File: config.mk
export PLATFORM = asap7
export DESIGN_NAME = signal_burst_gate_flat
export DESIGN_NICKNAME = d
export VERILOG_FILES = /design/src/rtl/signal_burst_gate_if.sv /design/src/rtl/signal_burst_gate.sv /design/src/flat_wrapper.sv
export SDC_FILE = /design/constraint.sdc
export NUM_CORES = 1
export LEC_CHECK = 0
export ABC_AREA = 0
export BUFFER_PORTS_ARGS = -buffer_cell BUFx3_ASAP7_75t_R
export CAP_MARGIN = 15
export CORE_AREA = 1 1 11.6 11.8
export CORNER = TC
export DETAILED_ROUTE_END_ITERATION = 12
export DIE_AREA = 0 0 12.6 12.8
export GPL_TIMING_DRIVEN = 0
export MAX_ROUTING_LAYER = M5
export PLACE_DENSITY = 0.69
export SLEW_MARGIN = 20
export SYNTH_ARGS = -nofsm -noshare
export SYNTH_HDL_FRONTEND = slang
export SYNTH_SLANG_ARGS = --single-unit
File: constraint.sdc
# times in ps, capacitances in fF
create_clock -name clk -period 427 [get_ports clk]
set_input_delay 42.7 -clock clk [delete_from_list [all_inputs] [get_ports clk]]
set_output_delay 42.7 -clock clk [all_outputs]
set_load 1 [all_outputs]
File: src/rtl/signal_burst_gate_if.sv
// Bundle for signal_burst_gate: divider taps, burst configuration, start/stop
// handshake and the gated output with its status flags.
interface signal_burst_gate_if #(
    parameter int CNT_W = 8
);
    logic [7:0]       tap_in;
    logic [2:0]       tap_sel;
    logic [CNT_W-1:0] burst_len;
    logic [CNT_W-1:0] gap_len;
    logic             cont;
    logic             start;
    logic             stop;
    logic             sig_out;
    logic             busy;
    logic             done;

    modport master (
        output tap_in, tap_sel, burst_len, gap_len, cont, start, stop,
        input  sig_out, busy, done
    );

    modport slave (
        input  tap_in, tap_sel, burst_len, gap_len, cont, start, stop,
        output sig_out, busy, done
    );
endinterface

File: src/rtl/signal_burst_gate.sv
// Selects one divider tap and gates it out as bursts of whole periods, one-shot or repeating.
// Define BURST_SYNC_STAGE_EN to add one register stage on tap_in (tap-to-output latency 3).
module signal_burst_gate #(
    parameter int CNT_W = 8
) (
    input logic                clk,
    input logic                reset,
    signal_burst_gate_if.slave bus
);
    localparam logic [1:0] ST_IDLE  = 2'd0;
    localparam logic [1:0] ST_ARM   = 2'd1;
    localparam logic [1:0] ST_BURST = 2'd2;
    localparam logic [1:0] ST_GAP   = 2'd3;

    logic [1:0]       state;
    logic [7:0]       tap_src;
    logic [7:0]       tap_p0;
    logic [7:0]       tap_p1;
    logic [2:0]       sel_l;
    logic [CNT_W-1:0] blen_l;
    logic [CNT_W-1:0] glen_l;
    logic             cont_l;
    logic [CNT_W-1:0] bcnt;
    logic [CNT_W-1:0] gcnt;
    logic             sig_q;
    logic             done_q;
    logic             s;
    logic             s_prev;
    logic             rise;
    logic             fall;
    logic             accept;

    // Compare at CNT_W+1 bits so a length of all-ones still terminates.
    function automatic logic burst_last(input logic [CNT_W-1:0] cnt,
                                        input logic [CNT_W-1:0] len);
        logic [CNT_W:0] next_cnt;
        next_cnt = {1'b0, cnt} + (CNT_W+1)'(1);
        return next_cnt == {1'b0, len};
    endfunction

    function automatic logic [CNT_W-1:0] cnt_inc(input logic [CNT_W-1:0] cnt);
        return cnt + CNT_W'(1);
    endfunction

`ifdef BURST_SYNC_STAGE_EN
    logic [7:0] tap_sync;

    // Extra input stage
    always_ff @(posedge clk) begin
        if (reset) begin
            tap_sync <= '0;
        end else begin
            tap_sync <= bus.tap_in;
        end
    end

    assign tap_src = tap_sync;
`else
    assign tap_src = bus.tap_in;
`endif

    // Stage p0/p1: tap history for edge detection
    always_ff @(posedge clk) begin
        if (reset) begin
            tap_p0 <= '0;
            tap_p1 <= '0;
        end else begin
            tap_p0 <= tap_src;
            tap_p1 <= tap_p0;
        end
    end

    assign s      = tap_p0[sel_l];
    assign s_prev = tap_p1[sel_l];
    assign rise   = s & ~s_prev;
    assign fall   = ~s & s_prev;
    assign accept = bus.start & ~bus.stop & (state == ST_IDLE) & (bus.burst_len != '0);

    always_ff @(posedge clk) begin
        if (reset) begin
            sel_l  <= '0;
            blen_l <= '0;
            glen_l <= '0;
            cont_l <= 1'b0;
        end else if (accept) begin
            sel_l  <= bus.tap_sel;
            blen_l <= bus.burst_len;
            glen_l <= bus.gap_len;
            cont_l <= bus.cont;
        end
    end

    // Output stage: state, counters, registered sig_out and done
    always_ff @(posedge clk) begin
        if (reset || bus.stop) begin
            state  <= ST_IDLE;
            sig_q  <= 1'b0;
            done_q <= 1'b0;
            bcnt   <= '0;
            gcnt   <= '0;
        end else begin
            done_q <= 1'b0;
            case (state)
                ST_IDLE: begin
                    sig_q <= 1'b0;
                    if (bus.start) begin
                        if (bus.burst_len == '0) begin
                            // Guard keeps zero-length requests from producing back-to-back pulses.
                            done_q <= ~done_q;
                        end else begin
                            state <= ST_ARM;
                        end
                    end
                end
                ST_ARM: begin
                    sig_q <= 1'b0;
                    if (rise) begin
                        state <= ST_BURST;
                        sig_q <= 1'b1;
                        bcnt  <= '0;
                    end
                end
                ST_BURST: begin
                    sig_q <= s;
                    if (fall) begin
                        if (burst_last(bcnt, blen_l)) begin
                            done_q <= 1'b1;
                            bcnt   <= '0;
                            gcnt   <= '0;
                            state  <= cont_l ? ST_GAP : ST_IDLE;
                        end else begin
                            bcnt <= cnt_inc(bcnt);
                        end
                    end
                end
                ST_GAP: begin
                    sig_q <= 1'b0;
                    if (rise) begin
                        if (gcnt == glen_l) begin
                            state <= ST_BURST;
                            sig_q <= 1'b1;
                            gcnt  <= '0;
                        end else begin
                            gcnt <= cnt_inc(gcnt);
                        end
                    end
                end
                default: begin
                    state <= ST_IDLE;
                    sig_q <= 1'b0;
                end
            endcase
        end
    end

    assign bus.sig_out = sig_q;
    assign bus.done    = done_q;
    assign bus.busy    = (state != ST_IDLE);
endmodule

File: src/flat_wrapper.sv
// flat-port wrapper written by rule: the top's interface ports become plain ports
module signal_burst_gate_flat 
#(
    parameter int CNT_W = 8
)
  (clk, reset, bus_tap_in, bus_tap_sel, bus_burst_len, bus_gap_len, bus_cont, bus_start, bus_stop, bus_sig_out, bus_busy, bus_done);
  signal_burst_gate_if #(.CNT_W(CNT_W)) bus_i ();
  input logic clk;
  input logic reset;
  input wire logic [$bits(bus_i.tap_in)-1:0] bus_tap_in;
  input wire logic [$bits(bus_i.tap_sel)-1:0] bus_tap_sel;
  input wire logic [$bits(bus_i.burst_len)-1:0] bus_burst_len;
  input wire logic [$bits(bus_i.gap_len)-1:0] bus_gap_len;
  input wire logic [$bits(bus_i.cont)-1:0] bus_cont;
  input wire logic [$bits(bus_i.start)-1:0] bus_start;
  input wire logic [$bits(bus_i.stop)-1:0] bus_stop;
  output wire logic [$bits(bus_i.sig_out)-1:0] bus_sig_out;
  output wire logic [$bits(bus_i.busy)-1:0] bus_busy;
  output wire logic [$bits(bus_i.done)-1:0] bus_done;
  assign bus_i.tap_in = bus_tap_in;
  assign bus_i.tap_sel = bus_tap_sel;
  assign bus_i.burst_len = bus_burst_len;
  assign bus_i.gap_len = bus_gap_len;
  assign bus_i.cont = bus_cont;
  assign bus_i.start = bus_start;
  assign bus_i.stop = bus_stop;
  assign bus_sig_out = bus_i.sig_out;
  assign bus_busy = bus_i.busy;
  assign bus_done = bus_i.done;
  signal_burst_gate #(.CNT_W(CNT_W)) u_core (.clk(clk), .reset(reset), .bus(bus_i));
endmodule
==> impl_results.md, run 1 <==
- Routed vias: 3002
- Crit path top cell by count: BUFx6f
- Synth area leaders: DFFHQNx1 (37%), OA211x2 (8.0%), NAND2x1 (6.8%), XNOR2x2 (4.8%), INVx1 (3.6%)
- Syn Std Cell Area: 43.68 um2
- Die area: 161.3 um2
- WL final: 747 um
- GPL Wtd Cong: 0.5800
- Clock sink total: 56
- Cells after Synth: 330
- M3 routed WL: 388 um
- Setup slack, reg-to-reg: 15 ps
- Die X: 12.60 um
- Post-synthesis sequential area ratio: 37.38%
- Skew final: 6.927 ps
- Slowest cell delay on critical path: 62 ps
- Global-route wire length before repair: 1263 um
- Crit path kind: flip-flop to flip-flop
- IO Port Bufs: 33
- Worst Path Arrival: 461 ps
- Layout area overhead: 17.96%
- Peak VDD IR: 1940 uV
- DP Worst Slack: -8.478 ps
- Top-level I/O count: 35
- CP max FO: 10
- CTS tree: done
- Yosys reg bits: 56
- Initial DRC count: 74
- Run status: finished, final reports clean
- Overall power: 309.9 uW
- Worst slew margin: 66.83%
- Period utilisation layout: 96.43%
- Residual DRC: 0
- N_diodes: 0
- Hold path cells: 2
- Leading area contributor after synthesis: DFFHQNx1
- DR vias/cell: 6.374
- Clk slew on worst S/H paths: 52 ps
- R2r worst-path depth: 11
- Wire length per cell: 1.586 um
- Most common cell after layout, fill and taps aside: DFFHQNx1
- Hold endpoint: u_core.tap_p1[1]$_SDFF_PP0_
- Cell Rows: 39
- GR Overflow Total: 0
- M2 wire length: 302 um
- Core area: 110.9 um2
- Largest net degree at the start of global routing: 17
- Worst-Skew Late Latency: 61 ps
- Hold path start: reset
- RSZ-0062 raised after global routing: false
- Vias in the first global route: 2948
- Commonest non-fill, non-tap cells in the layout: DFFHQNx1 (56), BUFx3 (40), INVx1 (36)
- Worst slew pin tran: 106.1 ps
- Nature of the critical path endpoint: flip-flop
- Leak Pwr: 47.81 nW
- Post-DP HPWL: 570.6 um
- H-tree depth: 2
- Min-Delay Path Class: input pin to flip-flop
- Mean Syn Cell Area: 0.1324 um2
- Crit path cell chain: BUFx6f > OR5x1 > BUFx6f > OR5x1 > OA21x2 > OR4x2 > AND2x4 > AOI211x1 > BUFx6f > AND5x2 > OA21x2
- Final Worst Setup Slack: 15.26 ps
- # setup viols final: 0
- RR Endpoint: u_core.gcnt[2]$_SDFFE_PP0P_
- Netlist cell types: 38
- Slowest cell on the critical path: DFFHQNx1
- Fin nets: 424
- Max-cap viol count: 0
- Gr usage total: 7.640%
- Root Buffer: BUFx2
- Post-DP Area: 48.84 um2
- Final Critical Period: 411.7 ps
- Final Hold Viols: 0
- Design area: 51.53 um2
- Worst EP required: 476 ps
- Yosys warning count: 1
- Post-Syn Nets: 362
- Fmax: 2.429 GHz
- Power per cell area: 6015 mW/mm2
- Layout cell share with drive strength beyond 1: 43.26%
- CP Launch Type: flip-flop
- Wire length on M4: 36 um
- Critical R2R Launch: u_core.bcnt[2]$_SDFFE_PP0P_
- Initial core utilization: 39.40%
- Die Height: 12.80 um
- Number of CTS-inserted buffers: 5
- Slew Limit Fails: 0
- Pre-antenna DRT Iters: 4
- Yosys top cell area share: 37.38%
- # resized after CTS: 0
- DRT antenna net count: 0
- Clock Tree Buf Depth: 2
==> power by group <==
group | internal, mW | switching, mW
registers | 0.161 | 0.00491
clock network | 0.0417 | 0.0487
logic | 0.0304 | 0.0235
==> metrics by stage <==
stage	TNS [ps]	util (%)	instances	hold WS [ps]
2_1_floorplan	0	-	330	48.75
3_3_place_gp	-8.550	44.05	441	53.67
3_5_place_dp	-8.478	44.05	441	54.49
4_1_cts	0	45.86	462	1.442
5_1_grt	0	46.47	471	0.03978
6_report	0	46.47	471	3.532
==> Yosys cell counts, drive strengths merged <==
cell,n
OA211,30
INV,38
AO32,7
NOR3,3
AO21,8
OR2,1
OR4,5
OA22,1
OR3,11
OA21,12
AO31,1
AND4,6
AOI21,10
NOR2,13
OR5,3
OAI21,11
NAND2,34
XNOR2,13
AND2,17
XOR2,3
OAI22,1
BUF,21
NAND3,1
AND5,3
AND3,16
AO22,2
DFFHQN,56
AOI211,3
==> final cells by class <==
type / instances / area (um2)
buffer: 21 / 2.158
clock buffer: 8 / 0.9914
fill: 553 / 59.36
inverter: 38 / 1.720
multi-input combinational: 215 / 23.47
sequential: 56 / 16.33
tap: 78 / 2.274
timing repair buffer: 55 / 4.578
==> timing repair <==
item,in CTS,in global routing
hold buffers,8,8
endpoints found under the hold margin,8,8
setup buffers,5,1
setup endpoints to repair,8,6
pin swaps,1,1
==> state kept, by name, summed over array words and instances (netlist names) <==
name,count
u_core.bus.sig_out,1
u_core.sel_l,3
u_core.blen_l,8
u_core.bcnt,8
u_core.gcnt,8
u_core.state,2
u_core.tap_p0,8
u_core.cont_l,1
u_core.bus.done,1
u_core.glen_l,8
u_core.tap_p1,8
==> routing by layer <==
metal | track usage [%] | vias up | share of wire, %
M1 | - | 1263 | -
M2 | 12.10 | 1611 | 40
M3 | 13.03 | 104 | 52
M4 | 1.652 | 24 | 4.8
M5 | 1.529 | 0 | 2.7
M6 | - | 0 | 0
M7 | - | - | 0
==> worst max-delay path by stage <==
stage	from	to	slack, ps	cells after the start
floorplan	u_core.bcnt[4]$_SDFFE_PP0P_	u_core.gcnt[2]$_SDFFE_PP0P_	9	10
global placement	u_core.bcnt[4]$_SDFFE_PP0P_	u_core.gcnt[2]$_SDFFE_PP0P_	-9	10
detailed placement	u_core.bcnt[4]$_SDFFE_PP0P_	u_core.gcnt[2]$_SDFFE_PP0P_	-8	10
CTS	u_core.bcnt[2]$_SDFFE_PP0P_	u_core.gcnt[2]$_SDFFE_PP0P_	7	11
global route	u_core.sel_l[1]$_SDFFE_PP0P_	u_core.bcnt[4]$_SDFFE_PP0P_	4	9
finish	u_core.bcnt[2]$_SDFFE_PP0P_	u_core.gcnt[2]$_SDFFE_PP0P_	15	11
==> critical path, delay by kind of cell, from the launching register on <==
family	cells	cell delay (ps)
simple gates	5	203
flops	1	62
buf+inv	3	72
compound gates	3	59
==> cell families (layout without fill, tap and decap cells) <==
| kind of cell | Yosys count | count (layout) | synth area share (%) |
|---|---|---|---|
| compound gates | 86 | 86 | 22.90 |
| buf+inv | 59 | 122 | 8.879 |
| simple gates | 113 | 113 | 24.97 |
| flops | 56 | 56 | 37.38 |
| xor+xnor | 16 | 16 | 5.874 |
Power figures use the tool's default switching activity.
==> run 2: changes to the inputs <==
Settings changed: PLACE_DENSITY 0.69 to default, PLACE_DENSITY_LB_ADDON from default to 0.25, SETUP_SLACK_MARGIN from default to 40.0.
==> run 2 against run 1 <==
Effect of this change:
- non-clock buffer count increased by 19
- sequential cell count did not move
- routed wire length increased by 5.9%
- hold slack improved by 0.57 ps
- die area did not move
- register-to-register slack improved by 21 ps
- via count increased by 1.9%
- sequential power hardly changed
==> impl_results.md, run 2 (synthesis results as in run 1) <==
- IO Port Bufs: 33 (unchanged)
- CP Launch Type: flip-flop (unchanged)
- Final Hold Viols: 0 (unchanged)
- M2 wire length: 325 um (was 302 um)
- Hold endpoint: u_core.tap_p0[1]$_SDFF_PP0_ (was u_core.tap_p1[1]$_SDFF_PP0_)
- CP max FO: 7 (was 10)
- Critical R2R Launch: u_core.bcnt[1]$_SDFFE_PP0P_ (was u_core.bcnt[2]$_SDFFE_PP0P_)
- Crit path top cell by count: BUFx6f (unchanged)
- Wire length per cell: 1.614 um (was 1.586 um)
- Final Critical Period: 391.1 ps (was 411.7 ps)
- GPL Wtd Cong: 0.5510 (was 0.5800)
- WHS: 4.098 ps (was 3.532 ps)
- Clock Tree Buf Depth: 2 (unchanged)
- RSZ-0062 raised after global routing: true (was false)
- WL final: 791 um (was 747 um)
- Most common cell after layout, fill and taps aside: DFFHQNx1 (unchanged)
- Fin nets: 443 (was 424)
- Worst EP required: 475 ps (was 476 ps)
- Hold path cells: 3 (was 2)
- Number of CTS-inserted buffers: 5 (unchanged)
- Nature of the critical path endpoint: flip-flop (unchanged)
- H-tree depth: 2 (unchanged)
- Slowest cell delay on critical path: 63 ps (was 62 ps)
- Post-layout util: 48.52% (was 46.47%)
- DP Worst Slack: 5.810 ps (was -8.478 ps)
- Hold path start: bus_tap_in[1] (was reset)
- Clock sink total: 56 (unchanged)
- Placed Cells: 441 (unchanged)
- Top-level I/O count: 35 (unchanged)
- R2r worst-path depth: 11 (unchanged)
- M3 routed WL: 405 um (was 388 um)
- Core area: 110.9 um2 (unchanged)
- Delay-heaviest family, CP: simple AND/OR/NAND/NOR gates (unchanged)
- DRT antenna net count: 0 (unchanged)
- WP depth: 11 (unchanged)
- Crit path cell chain: BUFx6f > OR5x1 > BUFx6f > OR5x1 > OA21x2 > OR4x2 > AND2x4 > AOI211x1 > BUFx6f > AND2x4 > AO32x1 (was BUFx6f > OR5x1 > BUFx6f > OR5x1 > OA21x2 > OR4x2 > AND2x4 > AOI211x1 > BUFx6f > AND5x2 > OA21x2)
- Final Non-Filler Cells: 490 (was 471)
- Worst Path Arrival: 439 ps (was 461 ps)
- Post-DP Area: 48.84 um2 (unchanged)
- # setup viols final: 0 (unchanged)
- Residual DRC: 0 (unchanged)
- Die X: 12.60 um (unchanged)
- Cell Rows: 39 (unchanged)
- Worst slew pin tran: 66.35 ps (was 106.1 ps)
- N_diodes: 0 (unchanged)
- Crit path kind: flip-flop to flip-flop (unchanged)
- Post-DP HPWL: 578.7 um (was 570.6 um)
- Fmax: 2.557 GHz (was 2.429 GHz)
- GR Overflow Total: 0 (unchanged)
- Worst path buffer plus inverter count: 3 (unchanged)
- Slowest cell on the critical path: DFFHQNx1 (unchanged)
- Initial core utilization: 39.40% (unchanged)
- Die Height: 12.80 um (unchanged)
- Setup slack, reg-to-reg: 36 ps (was 15 ps)
- Design area: 53.80 um2 (was 51.53 um2)
- Die area: 161.3 um2 (unchanged)
- Setup_tns: 0 ps (unchanged)
- Skew final: 8.098 ps (was 6.927 ps)
- Layout area overhead: 23.16% (was 17.96%)
- Leak Pwr: 52.34 nW (was 47.81 nW)
- RR Endpoint: u_core.gcnt[7]$_SDFFE_PP0P_ (was u_core.gcnt[2]$_SDFFE_PP0P_)
- Max-cap viol count: 0 (unchanged)
- Wire length on M4: 39 um (was 36 um)
- Slew Limit Fails: 0 (unchanged)
- CTS tree: done (unchanged)
- Commonest non-fill, non-tap cells in the layout: DFFHQNx1 (56), BUFx3 (47), BUFx2 (40) (was DFFHQNx1 (56), BUFx3 (40), INVx1 (36))
- Largest net degree at the start of global routing: 18 (was 17)
- Min-Delay Path Class: input pin to flip-flop (unchanged)
- Gr usage total: 7.997% (was 7.640%)
- Power per cell area: 6257 mW/mm2 (was 6015 mW/mm2)
- Worst-Skew Late Latency: 64 ps (was 61 ps)
- Worst slew margin: 79.27% (was 66.83%)
- Period utilisation layout: 91.59% (was 96.43%)
- Final Worst Setup Slack: 35.93 ps (was 15.26 ps)
- Peak VDD IR: 3131 uV (was 1940 uV)
- Global-route wire length before repair: 1310 um (was 1263 um)
- Overall power: 336.6 uW (was 309.9 uW)
- Clk slew on worst S/H paths: 54 ps (was 52 ps)
- Initial DRC count: 71 (was 74)
- Fillers: 556 (was 553)
- Run status: finished, final reports clean (unchanged)
- Vias in the first global route: 2867 (was 2948)
- Pre-antenna DRT Iters: 3 (was 4)
- Root Buffer: BUFx2 (unchanged)
- Routed vias: 3059 (was 3002)
- DR vias/cell: 6.243 (was 6.374)
- Layout cell share with drive strength beyond 1: 46.12% (was 43.26%)
-- run 2: cell types whose count changed in the layout (fill, tap and decap cells not counted), sizes merged --
cell	change
BUF	+19
-- run 2: worst max-delay path by stage --
stage / slack [ps] / to / start
after floorplan: 24 / u_core.gcnt[2]$_SDFFE_PP0P_ / u_core.bcnt[2]$_SDFFE_PP0P_
after global placement: 7 / u_core.gcnt[2]$_SDFFE_PP0P_ / u_core.bcnt[2]$_SDFFE_PP0P_
after detailed placement: 6 / u_core.gcnt[2]$_SDFFE_PP0P_ / u_core.bcnt[2]$_SDFFE_PP0P_
after CTS: 36 / u_core.gcnt[1]$_SDFFE_PP0P_ / u_core.bcnt[1]$_SDFFE_PP0P_
after global routing: 27 / u_core.gcnt[3]$_SDFFE_PP0P_ / u_core.bcnt[1]$_SDFFE_PP0P_
final: 36 / u_core.gcnt[7]$_SDFFE_PP0P_ / u_core.bcnt[1]$_SDFFE_PP0P_
-- run 2: final cells by class --
cell class / instances / area [um2] / area share (%)
plain buffers: 21 / 2.187 / 4.065
clock buffers: 8 / 1.356 / 2.520
inverters: 38 / 1.720 / 3.198
multi-input cells: 215 / 23.53 / 43.74
flip-flops and latches: 56 / 16.33 / 30.35
well taps: 78 / 2.274 / 4.228
repair buffers: 74 / 6.401 / 11.90
-- run 2: routing by layer --
metal,up-vias,track usage (%),part of all wire [%]
M7,-,-,0
M3,113,13.01,51
M5,0,1.529,2.7
M2,1623,13.33,41
M4,22,1.870,4.9
M6,0,-,0
M1,1301,-,-
-- run 2: where the power goes --
group / internal, mW / total, mW / switching [mW]
combinational: 0.0320 / 0.0562 / 0.0242
sequential: 0.161 / 0.166 / 0.00488
clock: 0.0626 / 0.115 / 0.0521
total: 0.255 / 0.337 / 0.0812
-- run 2: worst register-to-register path: cells and delay by family, from the launching register on --
family / cells / stage delay [ps]
flip-flops: 1 / 62
AO/OA/AOI/OAI: 3 / 63
AND/OR/NAND/NOR: 5 / 185
buffers and inverters: 3 / 67
-- run 2: what timing repair did --
action / CTS / global route
gates resized for setup: 2 / 1
pin swaps: 4 / 2
setup buffers: 15 / 1
hold endpoints to repair: 15 / 16
setup endpoints to repair: 9 / 16
hold buffers: 9 / 16
